`src/rtl/pattern_classifier.sv`:
```
// pattern_classifier
//   Captures a 3x3 signed Q8.24 image on a gen_finish strobe, scans the nine
//   pixels one per clock into a threshold mask and a signed sum, then scores
//   the mask against circle/cross templates by Hamming distance.
//
// Ports
//   clk, rst              clock, synchronous active-high reset
//   gen_finish            single-cycle strobe, pixel inputs hold a frame
//   pixel_1x1..pixel_3x3  signed pixels, row-major
//   busy                  frame in flight (SCAN/EVAL)
//   result_valid          one-cycle pulse when result outputs update
//   mask                  thresholded image, bit0=1x1 .. bit8=3x3
//   dist_circle/cross     Hamming distance of mask to each template
//   class_id              0=none 1=circle 2=cross 3=tie
//   pixel_sum             signed sum of the nine pixels, WIDTH+4 bits
//   overrun               sticky, gen_finish seen while busy
//
// state | meaning
// IDLE  | waiting for gen_finish, results held
// SCAN  | one buffered pixel per clock, idx 0..8
// EVAL  | register mask, distances, class and sum
module pattern_classifier #(
  parameter int                       WIDTH      = 32,
  parameter logic signed [WIDTH-1:0]  THRESH     = 32'h00800000,
  parameter logic [8:0]               TPL_CIRCLE = 9'h1EF,
  parameter logic [8:0]               TPL_CROSS  = 9'h155,
  parameter int                       MAX_DIST   = 2
) (
  input  logic               clk,
  input  logic               rst,
  input  logic               gen_finish,
  input  logic [WIDTH-1:0]   pixel_1x1,
  input  logic [WIDTH-1:0]   pixel_1x2,
  input  logic [WIDTH-1:0]   pixel_1x3,
  input  logic [WIDTH-1:0]   pixel_2x1,
  input  logic [WIDTH-1:0]   pixel_2x2,
  input  logic [WIDTH-1:0]   pixel_2x3,
  input  logic [WIDTH-1:0]   pixel_3x1,
  input  logic [WIDTH-1:0]   pixel_3x2,
  input  logic [WIDTH-1:0]   pixel_3x3,
  output logic               busy,
  output logic               result_valid,
  output logic [8:0]         mask,
  output logic [3:0]         dist_circle,
  output logic [3:0]         dist_cross,
  output logic [1:0]         class_id,
  output logic [WIDTH+3:0]   pixel_sum,
  output logic               overrun
);

  typedef enum logic [1:0] {S_IDLE, S_SCAN, S_EVAL} state_t;

  localparam logic [3:0] MAX_D = 4'(MAX_DIST);

  state_t                    state_q, state_d;
  logic [WIDTH-1:0]          pix_q [9];
  logic [WIDTH-1:0]          pix_in [9];
  logic [3:0]                idx_q;
  logic [8:0]                mask_acc_q;
  logic signed [WIDTH+3:0]   sum_acc_q;

  logic [8:0]                mask_q;
  logic [3:0]                dc_q, dx_q;
  logic [1:0]                cls_q;
  logic [WIDTH+3:0]          sum_q;
  logic                      valid_q, ovr_q;

  logic                      start, scan_en, eval_en;
  logic signed [WIDTH-1:0]   cur_pix;
  logic [3:0]                dist_c, dist_x;
  logic [1:0]                cls_d;

  function automatic logic [3:0] popcnt9(input logic [8:0] v);
    logic [3:0] n;
    n = 4'd0;
    for (int i = 0; i < 9; i++) n = n + {3'b000, v[i]};
    return n;
  endfunction

  always_comb begin
    pix_in[0] = pixel_1x1; pix_in[1] = pixel_1x2; pix_in[2] = pixel_1x3;
    pix_in[3] = pixel_2x1; pix_in[4] = pixel_2x2; pix_in[5] = pixel_2x3;
    pix_in[6] = pixel_3x1; pix_in[7] = pixel_3x2; pix_in[8] = pixel_3x3;
  end

  // state register
  always_ff @(posedge clk) begin
    if (rst) state_q <= S_IDLE;
    else     state_q <= state_d;
  end

  // next state
  always_comb begin
    state_d = state_q;
    case (state_q)
      S_IDLE:  if (gen_finish) state_d = S_SCAN;
      S_SCAN:  if (idx_q == 4'd8) state_d = S_EVAL;
      S_EVAL:  state_d = S_IDLE;
      default: state_d = S_IDLE;
    endcase
  end

  // FSM outputs
  always_comb begin
    busy    = (state_q != S_IDLE);
    start   = (state_q == S_IDLE) && gen_finish;
    scan_en = (state_q == S_SCAN);
    eval_en = (state_q == S_EVAL);
  end

  // classification of the completed mask
  always_comb begin
    logic qc, qx;
    cur_pix = pix_q[idx_q];
    dist_c  = popcnt9(mask_acc_q ^ TPL_CIRCLE);
    dist_x  = popcnt9(mask_acc_q ^ TPL_CROSS);
    qc      = (dist_c <= MAX_D);
    qx      = (dist_x <= MAX_D);
    cls_d   = 2'd0;
    if (qc && qx) begin
      if (dist_c < dist_x)      cls_d = 2'd1;
      else if (dist_x < dist_c) cls_d = 2'd2;
      else                      cls_d = 2'd3;
    end else if (qc) begin
      cls_d = 2'd1;
    end else if (qx) begin
      cls_d = 2'd2;
    end
  end

  always_ff @(posedge clk) begin
    if (rst) begin
      for (int i = 0; i < 9; i++) pix_q[i] <= '0;
      idx_q      <= '0;
      mask_acc_q <= '0;
      sum_acc_q  <= '0;
      mask_q     <= '0;
      dc_q       <= '0;
      dx_q       <= '0;
      cls_q      <= '0;
      sum_q      <= '0;
      valid_q    <= 1'b0;
      ovr_q      <= 1'b0;
    end else begin
      valid_q <= 1'b0;
      // EVAL counts as busy, so a strobe on the result edge is also an overrun
      if (gen_finish && busy) ovr_q <= 1'b1;
      if (start) begin
        for (int i = 0; i < 9; i++) pix_q[i] <= pix_in[i];
        idx_q      <= '0;
        mask_acc_q <= '0;
        sum_acc_q  <= '0;
      end
      if (scan_en) begin
        mask_acc_q[idx_q] <= (cur_pix > THRESH);
        sum_acc_q         <= sum_acc_q + {{4{cur_pix[WIDTH-1]}}, cur_pix};
        idx_q             <= idx_q + 4'd1;
      end
      if (eval_en) begin
        mask_q  <= mask_acc_q;
        dc_q    <= dist_c;
        dx_q    <= dist_x;
        cls_q   <= cls_d;
        sum_q   <= sum_acc_q;
        valid_q <= 1'b1;
      end
    end
  end

  assign result_valid = valid_q;
  assign mask         = mask_q;
  assign dist_circle  = dc_q;
  assign dist_cross   = dx_q;
  assign class_id     = cls_q;
  assign pixel_sum    = sum_q;
  assign overrun      = ovr_q;

endmodule
```
`config.mk`:
```
export PLATFORM = asap7
export DESIGN_NAME = pattern_classifier
export DESIGN_NICKNAME = d
export VERILOG_FILES = /design/src/rtl/pattern_classifier.sv
export SDC_FILE = /design/constraint.sdc
export NUM_CORES = 1
export LEC_CHECK = 0
export BUFFER_PORTS_ARGS = -buffer_cell BUFx2_ASAP7_75t_R
export CAP_MARGIN = 20
export CORE_UTILIZATION = 30
export CORNER = TC
export DETAILED_ROUTE_END_ITERATION = 6
export HOLD_SLACK_MARGIN = 15.0
export PLACE_DENSITY = 0.51
export SYNTH_ARGS = -nofsm -noshare
export SYNTH_HDL_FRONTEND = slang
export SYNTH_SLANG_ARGS = --single-unit
```
`constraint.sdc`:
```
# times in ps, capacitances in fF
create_clock -name clk -period 880 [get_ports clk]
set_clock_uncertainty 20 [all_clocks]
set_input_delay 44 -clock clk [delete_from_list [all_inputs] [get_ports clk]]
set_output_delay 44 -clock clk [all_outputs]
set_load 3 [all_outputs]
```
# Word-level counts from Yosys, hierarchy flattened
# Memories as Yosys holds them, arrays and structs flattened. A register that Yosys moved wholly into a read port is not among the register bits.
# Index checks and enable logic that the tools add are counted.
[classes]
addsub = 18
n_lt_le_gt_ge = 7
eq_ne = 5
muxes = 35
bitwise_logic = 11
n_reduce_logical = 8
[ops]
columns = ["op", "n"]
rows = [
  ["2-to-1 mux 32 bit", 9],
  ["2-to-1 mux 36 bit", 2],
  ["adder 4 x 1 -> 4 bit", 10],
  ["adder 36 bit", 1],
  ["> comparator 32 x 25 -> 1 bit, second input constant", 1],
  ["2-to-1 mux 9 bit", 3],
  ["2-to-1 mux 4 bit", 4],
  ["2-to-1 mux 2 bit", 6],
  ["bitwise mux 9 bit", 1],
  ["bitwise OR 1 bit", 9],
  ["adder 3 x 1 -> 4 bit", 2],
  ["<= comparator 4 x 2 -> 1 bit, second input constant", 2],
  ["< comparator 4 bit", 2],
  ["2-to-1 mux 1 bit", 8],
  ["inverter 8 bit", 1],
  ["adder 2 x 1 -> 3 bit", 2],
  ["< comparator 4 x 5 -> 1 bit, second input constant", 1],
  ["inverter 5 bit", 1],
  ["adder 1 x 1 -> 2 bit", 2],
  ["adder 4 x 1 -> 4 bit, second input constant", 1],
  ["demux 1 bit (select 4 bit)", 1],
  ["== test 4 bit, second input constant", 1],
  [">= comparator 4 x 1 -> 1 bit, second input constant", 1],
  ["logical AND 1 bit", 4],
  ["other kinds (8)", 9],
]
[word_totals]
regBits = 108
mem_bits_rw = 288
input_bits = 291
output_inout_bits = 58
word_cells = 96
memories = 1
[mem_list]
columns = ["name", "words", "width", "rd", "rd_ports_with_merged_regs", "write_ports", "line", "source"]
rows = [
  ["pix_q", 9, 32, 1, 1, 9, "56", "logic [WIDTH-1:0] pix_q [9];"],
]

# Longest topological paths before layout
# Gate-level depths: netlist of run 1.
[depth]
depth_word = 13
depth_mapped = 18
depth_no_buf = 13

# Least setup slack after synthesis of run 1
# No wires, ideal clock.
[synth_path]
kind = "reg-to-reg"
from = "register (tool-made name)"
to = "register sum_acc_q[33]"
setup_ps = 19.9
arrival_ps = 483.9
required_ps = 840.1
slack_ps = 356.3
path_stages_with_launch = 17
n_path_buf = 4
synth_period_minus_slack_ps = 523.7
path_cell_list = "DFFHQNx1 BUFx6f BUFx6f BUFx3 BUFx3 OA211x2 OR3x1 OAI21x1 XNOR2x2 AND2x2 NAND2x1 OR2x2 AO21x1 AO21x1 AND3x1 OA211x2 OA31x2"
[synth_lines]
columns = ["item", "line", "source"]
rows = [
  ["end signal: assignment", "156", "sum_acc_q <= sum_acc_q + {{4{cur_pix[WIDTH-1]}}, cur_pix};"],
  ["end: declaration", "60", "logic signed [WIDTH+3:0] sum_acc_q;"],
]

==> flow_summary.json, run 1 <==
{
  "status": "finished, violations left",
  "violations": "hold timing, slew limit",
  "max_freq_ghz": 1.38,
  "grt_max_degree": 194,
  "netlist_instances": 2242,
  "ff2ff_path_depth": 13,
  "relSlewSlack_pct": -10.2,
  "via_per_inst": 6.83,
  "dr.first_iter.drc_count": 528,
  "rsz0062_at_grt": "no",
  "avgSynthCellArea_um2": 0.129,
  "synth_seq_cells": 400,
  "max_stage_delay_ps": 118,
  "syn_to_final_growth_pct": 42.4,
  "postCtsSetupBuffers": 0,
  "slowest_stage": "OR4x1",
  "period_share_pct": 82.5,
  "ctsHtreeMaxLevel": 1,
  "crit_end": "sum_acc_q[32]",
  "cts_tree": "done",
  "vias": 27300,
  "root_buffer": "BUFx8",
  "cts_buffer_depth": 3,
  "p_per_area_mw_per_mm2": 3460,
  "avgRoutedWirePerCell_um": 2.41,
  "cts_resized": 0,
  "grt_pass1_vias": 22000,
  "antenna_cells": 0,
  "r2r_end": "sum_acc_q[32]",
  "drc": 0,
  "start_util_pct": 30.4,
  "setup_tns_ps": 0,
  "holdWs_ps": -7.83,
  "max_cap_violations": 0,
  "cts_sinks": 400,
  "synth_area_um2": 290,
  "syn_nets": 2542,
  "grt-ovfl-total": 0,
  "crit_arrival_ps": 795,
  "cts_buffers": 25,
  "postRouteWirelength_um": 9660,
  "post-dp-hpwl_um": 6180,
  "leakagePower_nw": 378,
  "critical_path_required_ps": 949,
  "grt_pass1_wl_um": 12700,
  "coreArea_um2": 956,
  "ys_types": 42,
  "period_needed_ps": 726,
  "path_cells": "INVx1 > OR4x1 > OR3x1 > OA31x2 > MAJx2 > OA31x2 > OA211x2 > OA21x2 > OA31x2 > OA21x2 > OA21x2 > AND5x1 > OR4x1",
  "firstDrtPassIters": 4,
  "port_buffers": 348,
  "gp_congestion": 0.584,
  "drive_above_1_share_pct": 56.4,
  "die_h_um": 33.1,
  "cp-end-kind": "flop",
  "ys_seq_area_share_pct": 40.2,
  "grt_usage_pct": 9.15,
  "startpoint_type": "flop",
  "worst_pin_slew_ps": 353,
  "clkLatencyLatePin_ps": 103,
  "fin_nets": 3997,
  "setup_violations": 0,
  "rows": 114,
  "ys_warn_count": 8,
  "die_w_um": 33.1,
  "synth-async-reset-ratio_pct": 0,
  "max-vdd-ir-drop_mv": 1.99,
  "clk_pin_slew_ps": 18,
  "hold_viol_final": 95,
  "cp_max_fo": 28,
  "drv_slew": 87,
  "path_class": "flop to flop",
  "design_area_um2": 413,
  "die_area_mm2": 0.00110,
  "dpl_cell_area_um2": 313,
  "boundaryPins": 349,
  "r2r_slack_ps": 154,
  "synthFlopType": "DFFHQNx1",
  "hold_path_class": "input port to flop",
  "postRouteAntennaNets": 0
}
## state kept, by name, summed over array words and instances, names as in the netlist, named ones only
register / cells
sum_acc_q: 36
idx_q: 4
mask_acc_q: 9
overrun: 1
pixel_sum: 36
state_q: 2
result_valid: 1
pix_q: 288
class_id: 2
dist_circle: 4
mask: 9
dist_cross: 4
## where the power goes
part           internal (mW)  total (mW)  leakage (nW)  switching [mW]
Combinational          0.220       0.391           273           0.171
Clock                  0.217       0.430          15.1           0.213
Sequential             0.585       0.611          89.2          0.0253
Total                   1.02        1.43           378           0.409
## how the worst min path moves through the flow
stage,to,slack [ps],startpoint,cells after the start
detailed placement,pix_q[7][24],46,pix_q[7][24],2
global placement,pix_q[8][22],45,pix_q[8][22],2
CTS,pix_q[2][12],-61,pixel_1x3[12],2
floorplan,pix_q[0][0],31,pixel_1x1[0],1
finish,pix_q[6][14],-8,pixel_3x1[14],5
global route,pix_q[6][11],-13,pixel_3x1[11],5
## per-layer routing
layer  up-vias  global-route usage (%)  routed length [um]
M7           -                       0                   0
M6           2                       0                   0
M5           6                    1.88                 298
M3        1606                    17.4                4580
M2       14900                    22.7                3870
M1       10500                       -                   -
M4         241                    2.81                 906
## placed cells by master, fill, tap and decap left out, types with 25 or more instances in the layout
| cell type | synthesis | final |
|---|---|---|
| BUFx2 | 140 | 1577 |
| DFFHQNx1 | 400 | 399 |
| AO221x1 | 25 | 25 |
| OR2x2 | 48 | 48 |
| NOR2x1 | 38 | 38 |
| AO22x1 | 310 | 310 |
| XNOR2x2 | 50 | 50 |
| NAND2x1 | 76 | 76 |
| MAJx2 | 29 | 29 |
| INVx1 | 407 | 406 |
| OA211x2 | 81 | 81 |
| OR3x1 | 68 | 68 |
| OA22x2 | 27 | 27 |
| AND2x2 | 144 | 144 |
| AO21x1 | 158 | 158 |
| OA21x2 | 58 | 58 |
## cell type report
type / count / area (um2)
Fill cell: 4511 / 543
Clock buffer: 34 / 8.82
Tap cell: 286 / 8.34
Multi-Input combinational cell: 1275 / 143
Sequential cell: 400 / 117
Clock inverter: 12 / 1.63
Timing Repair Buffer: 1586 / 116
Inverter: 409 / 18.0
## synthesized netlist by cell type (all sizes together), types with 2 or more instances
cell / number / area (um2)
AND2: 145 / 12.7
AND3: 21 / 1.84
AND4: 14 / 1.43
AND5: 9 / 1.05
AO21: 158 / 13.8
AO211: 2 / 0.467
AO22: 310 / 40.7
AO221: 25 / 3.65
AO222: 4 / 0.700
AO32: 12 / 1.40
AOI21: 23 / 2.68
AOI211: 3 / 0.525
AOI22: 3 / 0.437
BUF: 158 / 12.2
DFFHQN: 400 / 117
FA: 9 / 1.84
INV: 409 / 17.9
MAJ: 29 / 3.81
NAND2: 76 / 6.65
NAND3: 3 / 0.481
NOR2: 38 / 3.32
OA21: 58 / 5.92
OA211: 81 / 9.45
OA22: 27 / 3.94
OA31: 9 / 1.97
OAI21: 11 / 1.28
OAI22: 8 / 1.17
OR2: 48 / 4.20
OR3: 68 / 5.95
OR4: 20 / 2.04
XNOR2: 53 / 8.54
XOR2: 6 / 0.977
## critical path: cells and delay by family (launching register included)
family,cells,cell delay (ps)
compound gates,7,225
buf+inv,1,73
flops,1,115
fa+ha+maj,1,35
simple gates,4,229
## logic make-up after synthesis
| kind of cell | synth area share [%] |
|---|---|
| and+or+nand+nor | 13.7 |
| AOI/OAI and AO/OA | 30.4 |
| DFF | 40.2 |
| adders and majority gates | 1.94 |
| xor gates and xnor gates | 3.28 |
| buffers and inverters | 10.4 |
## through the flow
step	power [mW]	instances	setup slack, ps	util, %
final	1.43	4002	154	43.2
after floorplan	0.858	2242	356	-
after CTS	1.38	3333	152	38.1
after detailed placement	0.914	2729	167	32.7
after global routing	1.47	4002	130	43.2
after global placement	0.913	2729	177	32.7
## timing repair
item                                    in CTS  in global routing
endpoints found under the setup margin       0                  0
hold buffers                               558                668
endpoints found under the hold margin      306                297
(Power assumes the default switching activity.)
==> run 2: changes to the inputs <==
--- a/config.mk
+++ b/config.mk
@@ -5,13 +5,14 @@
 export SDC_FILE = /design/constraint.sdc
 export NUM_CORES = 1
 export LEC_CHECK = 0
+export ABC_AREA = 1
 export BUFFER_PORTS_ARGS = -buffer_cell BUFx2_ASAP7_75t_R
 export CAP_MARGIN = 20
 export CORE_UTILIZATION = 30
 export CORNER = TC
 export DETAILED_ROUTE_END_ITERATION = 6
 export HOLD_SLACK_MARGIN = 15.0
-export PLACE_DENSITY = 0.51
+export PLACE_DENSITY = 0.53
 export SYNTH_ARGS = -nofsm -noshare
 export SYNTH_HDL_FRONTEND = slang
 export SYNTH_SLANG_ARGS = --single-unit
==> constraint.sdc (replaced) <==
# times in ps, capacitances in fF
create_clock -name clk -period 600 [get_ports clk]
set_clock_uncertainty 20 [all_clocks]
set_input_delay 30 -clock clk [delete_from_list [all_inputs] [get_ports clk]]
set_output_delay 30 -clock clk [all_outputs]
set_load 3 [all_outputs]
==> run 2 against run 1 <==
  * The flow still finishes with violations (hold timing, slew limit)
  * Worst setup slack worse by 130 ps
  * Worst hold slack worse by 16 ps
  * Combinational power up 36%
  * Critical path depth up 2
  * Sequential cell count unchanged
  * Design area up 12%
  * First-iteration DRC count down 9.3%
  * Global-route usage up 0.052 points
  * Fmax up 26%
  * Non-clock buffer count up 207
==> flow_summary.json, run 2 <==
{
  "status": "finished, violations left",
  "violations": "hold timing, slew limit",
  "post-dp-hpwl_um": 6960,
  "critPathBufInv": 1,
  "grt_busiest_layer": "M2",
  "path_class": "flop to flop",
  "routed-wl-m3_um": 5210,
  "boundaryPins": 349,
  "gp_congestion": 0.568,
  "clk_pin_slew_ps": 18,
  "num-fill-cells": 5018,
  "die_area_mm2": 0.00121,
  "grt-ovfl-total": 0,
  "cts_sinks": 400,
  "wl_m2_um": 4310,
  "path_cells": "BUFx6f > OA21x2 > OAI21x1 > NAND2x1 > AOI21x1 > NOR2x2 > AOI21x1 > OAI21x1 > AOI21x1 > OAI21x1 > AOI21x1 > OAI21x1 > AOI21x1 > NAND2x1 > AOI21x1",
  "cpMostUsedCell": "AOI21x1",
  "cp_max_fo": 63,
  "synth_most_common_cell": "INVx1",
  "synth_commonest_cells": "531 x INVx1, 400 x DFFHQNx1, 288 x AO22x1",
  "drc": 0,
  "largest_reg_flops": 288,
  "worst_pin_slew_ps": 346,
  "syn_nets": 2931,
  "design_area_um2": 463,
  "cts_buffers": 25,
  "coreArea_mm2": 0.00107,
  "avgSynthCellArea_um2": 0.123,
  "drv_slew": 70,
  "avgRoutedWirePerCell_um": 2.35,
  "period_needed_ps": 576,
  "die_h_um": 34.9,
  "start_util_pct": 30.2,
  "grtUsagem2_pct": 23.5,
  "cts_resized": 0,
  "relSlewSlack_pct": -8.22,
  "grt_pass1_wl_um": 14000,
  "crit_arrival_ps": 639,
  "ctsHoldBuffers": 642,
  "layoutNonFillerInstCount": 4616,
  "dr.first_iter.drc_count": 479,
  "fin_nets": 4594,
  "slowest_stage": "DFFHQNx3",
  "postRouteWirelength_um": 10900,
  "hold_viol_final": 108,
  "holdWs_ps": -23.7,
  "netlist_instances": 2631,
  "ys_seq_area_share_pct": 36.0,
  "period_share_pct": 95.9,
  "grt_usage_pct": 9.21,
  "via_per_inst": 6.58,
  "max_stage_delay_ps": 82,
  "place_inst": 3157,
  "firstDrtPassIters": 4,
  "die_w_um": 34.9,
  "max_freq_ghz": 1.74,
  "synth_area_um2": 324,
  "synth_top_area_share_pct": 36.0,
  "ys_types": 39,
  "final_common_cell": "BUFx2",
  "synth_seq_cells": 400,
  "p_per_area_mw_per_mm2": 4560,
  "synth.largest_area_cell": "DFFHQNx1",
  "use_m3_pct": 17.6,
  "ys_warn_count": 8,
  "vias": 30400,
  "rows": 121,
  "antenna_cells": 0,
  "max-vdd-ir-drop_mv": 3.07,
  "mostFrequentLayoutCells": "1762 x BUFx2, 529 x INVx1, 397 x DFFHQNx1",
  "syn_to_final_growth_pct": 43.0,
  "hold_path_class": "input port to flop",
  "dpl_cell_area_um2": 348,
  "max_cap_violations": 0,
  "grt_max_degree": 186,
  "synth_area_leaders": "DFFHQNx1 36%, AO22x1 12%, AOI21x1 9.3%, INVx1 7.2%, NAND2x1 5.0%",
  "largest-register": "pix_q",
  "postCtsSetupBuffers": 0,
  "leakagePower_nw": 424,
  "ctsHtreeMaxLevel": 1,
  "cp-end-kind": "flop",
  "drive_above_1_share_pct": 49.2,
  "critical_path_required_ps": 663,
  "cts_tree": "done",
  "synth-async-reset-ratio_pct": 0,
  "power_mw": 2.11,
  "cp_top_family": "compound AO/OA/AOI/OAI gates",
  "synthFlopType": "DFFHQNx1",
  "rsz0062_at_grt": "no",
  "clkLatencyLatePin_ps": 107,
  "root_buffer": "BUFx8",
  "grt_pass1_vias": 23900,
  "m4_length_um": 1020,
  "cts_buffer_depth": 3,
  "startpoint_type": "flop",
  "setup_violations": 0,
  "port_buffers": 348,
  "grtUsagem4_pct": 2.56,
  "setup_tns_ps": 0,
  "postRouteAntennaNets": 0
}
==> run 2: cell type report <==
cell class	instances	area [um2]	area share (%)
clock buffers	36	10.4	2.24
inverters	542	24.0	5.18
repair buffers	1793	132	28.6
multi-input cells	1532	169	36.5
well taps	303	8.84	1.91
flip-flops and latches	400	117	25.2
clock inverters	10	1.72	0.372
==> run 2: cell families after synthesis <==
logic type,synth area share [%]
AOI/OAI and AO/OA,34.3
buffers and inverters,11.8
and+or+nand+nor,14.4
DFF,36.0
xor gates and xnor gates,2.78
adders and majority gates,0.689
==> run 2: final timing paths <==
check | start | endpoint | slack [ps] | cells after the start
setup / recovery | flop | sum_acc_q[26] | 24 | 15
hold / removal | pixel_1x2[3] | pix_q[1][3] | -24 | 5
setup reg to reg | flop | sum_acc_q[26] | 24 | 15
hold reg to reg | mask[6] | mask[6] | 33 | 1
==> run 2: metrics by stage <==
| step | util [%] | worst slack, ps | hold WS, ps |
|---|---|---|---|
| 2_1_floorplan | - | 122 | 17.1 |
| 3_3_place_gp | 32.5 | 55.8 | 32.9 |
| 3_5_place_dp | 32.5 | 50.2 | 33.4 |
| 4_1_cts | 38.0 | 42.1 | -78.0 |
| 5_1_grt | 43.2 | 13.3 | -29.4 |
| 6_report | 43.2 | 24.4 | -23.7 |
==> run 2: worst min-delay path, cell delays in order <==
cell	delay [ps]
BUFx2	15
BUFx2	17
BUFx2	17
AO22x1	18
BUFx2	17
==> run 2: report_power, final <==
| group | leakage (nW) | internal [mW] | total (mW) | switching [mW] |
|---|---|---|---|---|
| combinational | 316 | 0.271 | 0.533 | 0.262 |
| clock | 17.7 | 0.379 | 0.702 | 0.323 |
| sequential | 89.4 | 0.847 | 0.877 | 0.0297 |
==> run 2: layer usage <==
layer,part of all wire [%],vias to the layer above
M5,2.9,0
M6,0,0
M3,48,1786
M4,9.4,271
M7,0,-
M1,-,11900
M2,40,16400
==> run 3: changes to the inputs <==
--- a/config.mk
+++ b/config.mk
@@ -5,7 +5,6 @@
 export SDC_FILE = /design/constraint.sdc
 export NUM_CORES = 1
 export LEC_CHECK = 0
-export ABC_AREA = 1
 export BUFFER_PORTS_ARGS = -buffer_cell BUFx2_ASAP7_75t_R
 export CAP_MARGIN = 20
 export CORE_UTILIZATION = 30
==> run 3 against run 2 <==
  * The run ends with hold timing unresolved
  * Critical path depth fell by 1
  * Non-clock buffer count down 175
  * Clock power is essentially flat
  * Critical endpoint is now sum_acc_q[27]
==> flow_summary.json, run 3 (synthesized netlist as in run 1, its figures left out) <==
{
  "status": "finished, violations left",
  "violations": "hold timing",
  "cp-end-kind": "flop",
  "die_w_um": 33.1,
  "pre_cts_slack_ps": 21.7,
  "dpl_cell_area_um2": 315,
  "grt_busiest_layer": "M2",
  "avgRoutedWirePerCell_um": 2.40,
  "max_cap_violations": 0,
  "drc": 0,
  "root_buffer": "BUFx8",
  "post-dp-hpwl_um": 6340,
  "grtUsagem4_pct": 2.44,
  "crit_arrival_ps": 665,
  "slowest_stage": "DFFHQNx3",
  "grt-ovfl-total": 0,
  "period_needed_ps": 595,
  "fin_nets": 4029,
  "cp_top_family": "compound AO/OA/AOI/OAI gates",
  "path_class": "flop to flop",
  "clk_pin_slew_ps": 18,
  "mostFrequentLayoutCells": "1583 x BUFx2, 406 x INVx1, 399 x DFFHQNx1",
  "die_h_um": 33.1,
  "multiInputGateArea_um2": 143,
  "grt_pass1_vias": 21900,
  "drv_slew": 0,
  "cts_buffer_depth": 3,
  "vias": 27400,
  "fin_util_pct": 43.7,
  "largest_reg_flops": 288,
  "coreArea_um2": 956,
  "antenna_cells": 0,
  "ctsHtreeMaxLevel": 1,
  "p_per_area_mw_per_mm2": 5210,
  "grt_usage_pct": 9.09,
  "boundaryPins": 349,
  "port_buffers": 348,
  "grtUsagem2_pct": 22.8,
  "path_cells": "BUFx10 > AND2x2 > AO21x1 > AO222x2 > OA22x2 > XNOR2x1 > AND2x2 > AO32x1 > AOI21x1 > OA21x2 > OA21x2 > XOR2x1 > OAI21x1 > AO32x1",
  "rows": 114,
  "design_area_um2": 418,
  "postRouteWirelength_um": 9680,
  "max_freq_ghz": 1.68,
  "final_common_cell": "BUFx2",
  "startpoint_type": "flop",
  "worst_pin_slew_ps": 310,
  "syn_to_final_growth_pct": 44.0,
  "period_share_pct": 99.2,
  "grt_pass1_wl_um": 12600,
  "cts_buffers": 25,
  "postRouteAntennaNets": 0,
  "grt_max_degree": 206,
  "setup_violations": 0,
  "critical_path_required_ps": 670,
  "largest-register": "pix_q",
  "max-vdd-ir-drop_mv": 3.42,
  "setup_tns_ps": 0,
  "holdWs_ps": -20.5,
  "dr.first_iter.drc_count": 512,
  "critPathBufInv": 1,
  "cts_tree": "done",
  "num-fill-cells": 4370,
  "fin_ws_ps": 5.04,
  "seqCellArea_um2": 117,
  "firstDrtPassIters": 4,
  "die_area_mm2": 0.00110,
  "relSlewSlack_pct": 3.03,
  "start_util_pct": 30.4,
  "cp_max_fo": 60,
  "postCtsSetupBuffers": 0,
  "max_stage_delay_ps": 84,
  "leakagePower_nw": 386,
  "clkLatencyLatePin_ps": 103,
  "use_m3_pct": 17.0,
  "hold_path_class": "input port to flop",
  "cts_sinks": 400,
  "via_per_inst": 6.79,
  "drive_above_1_share_pct": 56.8,
  "hold_viol_final": 183,
  "gp_congestion": 0.577
}
==> run 3: cell types whose count changed in the layout (fill, tap and decap cells not counted), sizes merged, moves of 53 or more <==
cell	previous run	this run
AOI21	257	23
BUF	1829	1653
INV	549	417
NAND2	193	76
NOR2	155	38
OAI21	128	11
AND2	37	145
OA21	148	58
OA211	6	81
XNOR2	0	53
==> run 3: layout make-up <==
cell class | instances | area share, %
Clock inverter | 11 | 0.436
Inverter | 409 | 4.30
Multi-Input combinational cell | 1275 | 34.3
Clock buffer | 35 | 2.51
Tap cell | 286 | 2.00
Sequential cell | 400 | 27.9
Timing Repair Buffer | 1618 | 28.5
==> run 3: metal layers <==
metal,wire [um],share of wire (%)
M2,3840,40
M3,4600,47
M4,925,9.6
M5,319,3.3
M6,0,0
M7,0,0
==> run 3: final timing paths <==
| check | startpoint | to | slack, ps | cells past startpoint |
|---|---|---|---|---|
| worst max-delay path | flop | sum_acc_q[27] | 5 | 14 |
| worst min-delay path | pixel_1x3[10] | pix_q[2][10] | -21 | 5 |
| worst max register to register | flop | sum_acc_q[27] | 5 | 14 |
| worst min register to register | dist_cross[2] | dist_cross[2] | 52 | 2 |
==> run 3: through the flow <==
stage	total power, mW	instances
after floorplan	1.26	2242
after global placement	1.34	2754
after detailed placement	1.34	2754
after CTS	2.09	3361
after global routing	2.23	4034
final	2.18	4034
==> run 3: worst min-delay path: stages <==
cell and delay (ps):
BUFx2 15, BUFx2 17, BUFx2 17, AO22x1 18, BUFx2 18
==> run 3: what timing repair did <==
item | 4_1_cts | 5_1_grt
endpoints found under the setup margin | 0 | 7
hold buffers | 561 | 673
gates resized for setup | 0 | 4
hold endpoints to repair | 343 | 339
==> run 3: report_power, final <==
part,total (mW),switching [mW],internal (mW)
registers,0.896,0.0376,0.858
clock network,0.705,0.318,0.387
logic,0.574,0.251,0.323
total,2.18,0.607,1.57
